--- src/rtl/branch_control_sequencer.sv ---
// Hardwired control-step sequencer for the conditional-branch instruction class.
// Walks fetch (T0-T2), condition evaluation (T3) and target/PC update (T4-T6) as Moore strobes.
module branch_control_sequencer #(
    parameter logic [4:0] OPCODE_BR  = 5'b10010,
    parameter int         WAIT_LIMIT = 8
) (
    input  logic        clock,
    input  logic        reset,
    input  logic        start,
    input  logic        mem_ready,
    input  logic [31:0] ir,
    input  logic [31:0] bus_in,
    output logic        PCout,
    output logic        MARin,
    output logic        IncPC,
    output logic        Zlowin,
    output logic        Zlowout,
    output logic        PCin,
    output logic        Read,
    output logic        MDRin,
    output logic        MDRout,
    output logic        IRin,
    output logic        Gra,
    output logic        Rout,
    output logic        CONin,
    output logic        Yin,
    output logic        Cout,
    output logic        ADD,
    output logic        con_ff,
    output logic        busy,
    output logic        done,
    output logic        illegal,
    output logic        timeout
);

    typedef enum logic [3:0] {
        S_IDLE, S_T0, S_T1, S_T2, S_T3, S_T4, S_T5, S_T6, S_FAULT
    } state_t;

    localparam logic [7:0] WAIT_MAX = 8'(WAIT_LIMIT);

    state_t     state_q, state_d;
    logic [7:0] wait_q, wait_d;
    logic [7:0] wait_inc;
    logic       con_ff_q, con_ff_d;
    logic       opcode_ok;
    logic       unused_ir_bits;

    function automatic logic cond_eval(input logic [1:0] sel, input logic [31:0] val);
        logic signed [31:0] sval;
        sval = $signed(val);
        case (sel)
            2'b00:   return (val == 32'd0);
            2'b01:   return (val != 32'd0);
            2'b10:   return (sval >= 0);
            default: return (sval < 0);
        endcase
    endfunction

    assign opcode_ok      = (ir[31:27] == OPCODE_BR);
    assign wait_inc       = wait_q + 8'd1;
    assign unused_ir_bits = ^{ir[26:21], ir[18:0]};

    always_ff @(posedge clock) begin
        if (reset) begin
            state_q  <= S_IDLE;
            wait_q   <= 8'd0;
            con_ff_q <= 1'b0;
        end else begin
            state_q  <= state_d;
            wait_q   <= wait_d;
            con_ff_q <= con_ff_d;
        end
    end

    always_comb begin
        state_d  = state_q;
        wait_d   = wait_q;
        con_ff_d = con_ff_q;
        {PCout, MARin, IncPC, Zlowin, Zlowout, PCin, Read, MDRin} = '0;
        {MDRout, IRin, Gra, Rout, CONin, Yin, Cout, ADD}          = '0;
        {done, illegal, timeout}                                  = '0;
        case (state_q)
            S_IDLE: if (start) state_d = S_T0;
            S_T0: begin
                {PCout, MARin, IncPC, Zlowin} = '1;
                wait_d  = 8'd0;
                state_d = S_T1;
            end
            S_T1: begin
                {Zlowout, PCin, Read, MDRin} = '1;
                if (mem_ready) begin
                    state_d = S_T2;
                end else begin
                    wait_d = wait_inc;
                    if (wait_inc == WAIT_MAX) state_d = S_FAULT;
                end
            end
            S_T2: begin
                {MDRout, IRin} = '1;
                state_d = S_T3;
            end
            S_T3: begin
                {Gra, Rout, CONin} = '1;
                if (!opcode_ok) begin
                    {illegal, done} = '1;
                    state_d = S_IDLE;
                end else begin
                    con_ff_d = cond_eval(ir[20:19], bus_in);
                    state_d  = S_T4;
                end
            end
            S_T4: begin
                {PCout, Yin} = '1;
                state_d = S_T5;
            end
            S_T5: begin
                {Cout, ADD, Zlowin} = '1;
                state_d = S_T6;
            end
            S_T6: begin
                Zlowout = 1'b1;
                PCin    = con_ff_q;
                done    = 1'b1;
                state_d = S_IDLE;
            end
            S_FAULT: begin
                {timeout, done} = '1;
                state_d = S_IDLE;
            end
            default: state_d = S_IDLE;
        endcase
        // Nothing may leak out while reset is held, even mid-instruction.
        if (reset) begin
            {PCout, MARin, IncPC, Zlowin, Zlowout, PCin, Read, MDRin} = '0;
            {MDRout, IRin, Gra, Rout, CONin, Yin, Cout, ADD}          = '0;
            {done, illegal, timeout}                                  = '0;
        end
    end

    assign con_ff = con_ff_q & ~reset;
    assign busy   = (state_q != S_IDLE) & ~reset;

endmodule

--- config.mk ---
export PLATFORM = ihp-sg13g2
export DESIGN_NAME = branch_control_sequencer
export DESIGN_NICKNAME = d
export VERILOG_FILES = /design/src/rtl/branch_control_sequencer.sv
export SDC_FILE = /design/constraint.sdc
export NUM_CORES = 1
export LEC_CHECK = 0
export BUFFER_PORTS_ARGS = -buffer_cell sg13g2_buf_2
export CAP_MARGIN = 20
export CORE_AREA = 18 18 87 90
export CTS_CLUSTER_SIZE = 8
export DETAILED_ROUTE_END_ITERATION = 10
export DIE_AREA = 0 0 105 108
export GPL_ROUTABILITY_DRIVEN = 0
export HOLD_SLACK_MARGIN = 0.08
export PLACE_DENSITY = 0.89
export SLEW_MARGIN = 20
export SYNTH_ARGS = -nofsm -noshare
export SYNTH_HDL_FRONTEND = slang
export SYNTH_SLANG_ARGS = --single-unit
--- constraint.sdc ---
create_clock -name clock -period 1.3 [get_ports clock]
set_input_delay 0.26 -clock clock [delete_from_list [all_inputs] [get_ports clock]]
set_output_delay 0.26 -clock clock [all_outputs]
set_load 0.01 [all_outputs]
==> impl_metrics.yaml, run 1 <==
yosys:
  yosysWarnings: 1
  synth_top_area_cell: "dfrbpq_1"
  synth_top_area_frac: 0.324
  synth_seq_cells: 13
  avgSynthCellArea_um2: 12.8
  synth.distinct_cells: 26
  syn-instance-count: 154
  synth-seq-area-share: 0.324
  synth.top_cells.by_area: "dfrbpq_1 32%, nor2_1 8.5%, a21oi_1 7.4%, o21ai_1 6.0%, nor4_1 5.5%"
  netlist_area_um2: 1970
  synth.most_common_cell: "nor2_1"
  yosys-top-cells-count: "23 x nor2_1, 16 x a21oi_1, 13 x dfrbpq_1, 13 x o21ai_1, 11 x buf_1"
  synth-main-ff-cell: "dfrbpq_1"
pwr:
  ir_drop_mv: 2.41
  internal_power_uw: 761
  comb_power_share: 0.308
  power.leakage_uw: 0.137
  seqPwrFrac: 0.567
  power_switching_uw: 262
  powerDensity_nw_per_um2: 380
  power_frac_clock: 0.126
  switching_share: 0.256
global_routing:
  grt_pass1_wl_um: 8060
  grt_pass1_vias: 1295
  grt-busiest-layer: "Metal2"
  grt_use_metal2: 0.160
  grt_usage: 0.0623
  grt_util_metal3: 0.0953
  grt_max_degree: 9
  grt_antenna_before_repair: 0
  grt-ovfl-total: 0
  grtUsagemetal4: 0
clock_network:
  numCtsBuffers: 3
  clk_path_buf_depth: 2
  cts_tree: "done"
  cts_root_buf: "buf_2"
  clock_sinks: 13
  clk_pin_slew_ps: 70
  insertion_delay_ps: 170
  htreeDepth: 1
sta:
  rsz0062_at_grt: "no"
  period_share: 0.950
  final-setup-viol-count: 0
  skew_ps: 6.00
  fin_crit_ps: 1230
  drv_fanout: 0
  final.setup.tns_ps: 0
  slew_headroom: 0.887
  max_freq_mhz: 810
  finalHoldViolCount: 0
  max_slew.worst_pin.slew_ps: 284
  slew_viol_final: 0
routing:
  route.detailed.drc: 0
  ant_nets: 0
  first_pass_iters: 4
  vias: 1267
  wl_per_cell_um: 21.4
  avgViaCountPerCell: 5.39
  wl_um: 5030
  dr_wl_metal3_um: 2130
  wl_metal4_um: 97
  drtIter0Drc: 55
  metal2_length_um: 2800
floorplan:
  taps: 0
  dieArea_um2: 11300
  initial_core_util: 0.421
  row_count: 18
  coreArea_um2: 4670
  die_width_um: 105
  io_pins: 89
  die_h_um: 108
min_path:
  worst_hold_startpoint: "start"
  min_path_type: "primary input to flip-flop"
  min_to: "state_q[3]"
  hold_depth: 4
status:
  status: "finished clean"
placement:
  portBuffers: 63
  hpwl_um: 4200
critical_path:
  ff2ff_setup_slack_ps: 140
  reg2reg_depth: 6
  end_kind: "output pin"
  crit_path_start_kind: "flip-flop"
  crit_required_ps: 1040
  reg2reg_from: "state_q[3]"
  timing.rr.end: "state_q[2]"
  crit_path_max_fanout: 7
  arrival_ps: 970
  crit_type: "flip-flop to output pin"
finish:
  nNetsFinal: 304
  final_util: 0.577
  diodes: 0
  drive_above_1_share: 0.357
  area_growth_pct: 36.9
job:
  drv_cap: 0
## sequential cells by signal, summed over array words and instances, names as in the netlist
register and cells:
wait_q 8, state_q 4, con_ff_q 1
## cell type report
cell class	count	area, µm²
flip-flops and latches	13	642
inverters	5	27.2
tie cells	13	94.3
repair buffers	80	700
clock inverters	1	5.44
fillers	268	1980
multi-input cells	120	1200
clock buffers	3	27.2
## per-stage QoR
step	power [µW]	worst slack, ps	area [µm²]	std cells	hold slack (ps)
4_1_cts	1000	2.15	2610	228	305
5_1_grt	1080	0.301	2690	235	313
2_1_floorplan	777	131	2050	166	293
6_report	1020	65.6	2690	235	311
3_3_place_gp	870	134	2580	224	313
3_5_place_dp	877	62.6	2580	224	322
## what timing repair did
action	CTS	global route
setup buffers	0	7
hold buffers	0	0
resized for setup	1	10
endpoints found under the setup margin	1	16
pin swaps	0	2
## routing by layer
metal   share of wire  vias to the layer above
Metal1              -                      688
Metal2           0.56                      546
Metal3           0.42                       30
Metal4          0.019                        3
Metal5         0.0016                        -
## cell families after synthesis
family	after synthesis	synth area share
flops	13	0.324
mux	3	0.0277
simple gates	87	0.429
compound gates	30	0.140
buf+inv	20	0.0756
other cells	1	0.00369
## cell usage in the layout, fill, tap and decap left out
| master | netlist | layout |
|---|---|---|
| inv_1 | 5 | 6 |
| nor2b_1 | 3 | 2 |
| nor3_1 | 2 | 2 |
| nand4_1 | 6 | 6 |
| nand2b_1 | 8 | 6 |
| and2_1 | 4 | 4 |
| nor4_2 | 2 | 2 |
| nor3_2 | 2 | 2 |
| o21ai_1 | 13 | 13 |
| buf_2 | 3 | 69 |
| nand3b_1 | 6 | 6 |
| or2_2 | 0 | 2 |
| nand2b_2 | 0 | 2 |
| dfrbpq_1 | 13 | 10 |
| nand2_2 | 2 | 2 |
| nor2_2 | 0 | 1 |
| mux2_1 | 3 | 3 |
| a21oi_1 | 16 | 16 |
| a21o_1 | 1 | 1 |
| nor2_1 | 23 | 22 |
| or3_1 | 1 | 1 |
| or2_1 | 6 | 4 |
| and3_1 | 3 | 3 |
| nand3_1 | 2 | 2 |
| buf_1 | 11 | 14 |
| dfrbpq_2 | 0 | 3 |
| nor4_1 | 10 | 10 |
| nand2_1 | 7 | 7 |
| tiehi | 1 | 13 |
| nor2b_2 | 0 | 1 |
## critical path, stage by stage (launching register included)
cell	delay (ps)
dfrbpq_2	230
buf_1	90
nand2b_2	80
or2_2	180
nor2_1	100
buf_2	110
## worst max-delay path by stage
| stage | startpoint | to | slack [ps] | depth (start not counted) |
|---|---|---|---|---|
| detailed placement | bus_in[3] | con_ff_q | 60 | 6 |
| finish | state_q[1] | MDRin | 70 | 5 |
| global placement | bus_in[10] | con_ff_q | 130 | 6 |
| CTS | state_q[2] | illegal | 2 | 4 |
| floorplan | reset | Zlowin | 130 | 5 |
| global route | state_q[0] | Zlowin | 0.3 | 5 |
## power by group through the flow
stage / registers (µW) / clock network (µW) / logic [µW]
floorplan: 584 / 0 / 193
global placement: 587 / 0 / 282
detailed placement: 588 / 0 / 289
CTS: 577 / 133 / 290
global route: 580 / 149 / 350
finish: 580 / 128 / 315
Power figures use the tool's default switching activity.
==> run 2: changes to the inputs <==
CELL_PAD_IN_SITES_DETAIL_PLACEMENT = 2   (was unset)
CELL_PAD_IN_SITES_GLOBAL_PLACEMENT = 2   (was unset)
CORE_AREA = 18 18 112 115   (was 18 18 87 90)
DIE_AREA = 0 0 130 133   (was 0 0 105 108)
PLACE_DENSITY = 0.9   (was 0.89)
RECOVER_POWER = 25   (was unset)
==> run 2 against run 1 <==
  * Maximum frequency is 0.93% higher
  * Clock power is 46% higher
  * Worst setup slack better by 11 ps
  * Sequential share of layout area is 0.52 points lower
  * Critical path depth stayed put
  * Wire length is 28% higher
  * Sequential power is 0.7% higher
  * Critical path type unchanged
  * Largest power group unchanged
==> impl_metrics.yaml, run 2 (same netlist as run 1, synthesis figures left out) <==
placement:
  hpwl_um: 5310
  placed_cells: 227
  portBuffers: 63
finish:
  largest_reg_flops: 8
  fin_cells: 241
  regMostFlops: "wait_q"
  final_common_cell: "buf_2"
  nNetsFinal: 310
  final_cell_mix: "68 x buf_2, 21 x nor2_1, 18 x buf_1"
  drive_above_1_share: 0.353
  largestRegisters: "wait_q: 8 flops, state_q: 4 flops, con_ff_q: 1 flops"
  area_growth_pct: 39.9
  diodes: 0
global_routing:
  grt_antenna_before_repair: 0
  grt_max_degree: 9
  grt_pass1_wl_um: 9330
  grt-ovfl-total: 0
  grt_pass1_vias: 1342
  grt_usage: 0.0486
sta:
  final.setup.tns_ps: 0
  period_share: 0.941
  fin_crit_ps: 1220
  drv_fanout: 0
  max_freq_mhz: 818
  slew_viol_final: 0
  slew_headroom: 0.901
  max_slew.worst_pin.slew_ps: 249
  skew_ps: 2.22
  finalHoldViolCount: 0
  final-setup-viol-count: 0
pwr:
  powerDensity_nw_per_um2: 401
  ir_drop_mv: 3.48
  power.leakage_uw: 0.381
routing:
  dr_wl_metal3_um: 2920
  dr.max_layer_used: "Metal4"
  wl_um: 6440
  ant_nets: 0
  first_pass_iters: 4
  wl_per_cell_um: 26.7
  drtIter0Drc: 95
  wl_metal4_um: 28
  vias: 1292
  route.detailed.drc: 0
  avgViaCountPerCell: 5.36
  metal2_length_um: 3500
critical_path:
  end_kind: "output pin"
  arrival_ps: 960
  crit_type: "flip-flop to output pin"
  crit_required_ps: 1040
  crit_path_start_kind: "flip-flop"
  crit_path_max_fanout: 7
clock_network:
  cts_root_buf: "buf_4"
  clk_path_buf_depth: 2
  numCtsBuffers: 3
  ctsHoldBuffers: 0
  clock_sinks: 13
  clk_pin_slew_ps: 50
  insertion_delay_ps: 180
  cts_tree: "done"
  htreeDepth: 1
floorplan:
  io_pins: 89
  dieArea_um2: 17300
  die_h_um: 133
  coreArea_um2: 8850
  initial_core_util: 0.222
  taps: 0
  die_width_um: 130
  row_count: 25
job:
  drv_cap: 0
status:
  status: "finished clean"
min_path:
  min_path_type: "primary input to flip-flop"
==> run 2: cell count changes in the layout (fill, tap and decap cells not counted), sizes merged <==
cell  before  now
buf       83   89
==> run 2: power by group <==
group          internal (µW)  switching [µW]
Sequential               568            16.7
Combinational            150             184
Clock                   87.8            98.3
==> run 2: area by class of cell <==
type / count / area, µm²
flip-flops and latches: 13 / 642
fillers: 676 / 6090
tie cells: 13 / 94.3
repair buffers: 86 / 748
clock inverters: 1 / 5.44
clock buffers: 3 / 43.5
multi-input cells: 120 / 1190
inverters: 5 / 27.2
==> run 2: final timing paths <==
check / end / depth (start not counted) / slack [ps] / startpoint
worst max-delay path: Zlowin / 5 / 80 / state_q[1]
worst min-delay path: state_q[3] / 4 / 300 / start
worst max register to register: wait_q[1] / 5 / 180 / state_q[0]
worst min register to register: wait_q[7] / 2 / 340 / wait_q[7]
==> run 2: what timing repair did <==
action / in CTS / in global routing
resized for setup: 5 / 10
setup buffers: 0 / 10
setup endpoints to repair: 7 / 17
pin swaps: 0 / 5
==> run 2: per-layer routing <==
layer / track usage / vias to the layer above
Metal1: - / 705
Metal2: 0.122 / 579
Metal3: 0.0787 / 8
Metal4: 0 / 0
Metal5: 0 / -
==> run 2: per-stage QoR <==
stage	hold slack (ps)	total power [µW]	utilization	setup slack, ps	cell area, µm²
2_1_floorplan	293	777	-	131	2050
3_3_place_gp	320	883	0.294	71.2	2600
3_5_place_dp	333	899	0.294	69.4	2600
4_1_cts	304	1090	0.301	-6.78	2660
5_1_grt	317	1160	0.311	-11.1	2750
6_report	303	1100	0.311	77.0	2750
==> run 2: worst max-delay path, cell delays in order (launching register included) <==
cell and delay [ps]:
dfrbpq_2 230, buf_2 120, nor2b_2 120, and3_1 150, or2_1 80, buf_2 80
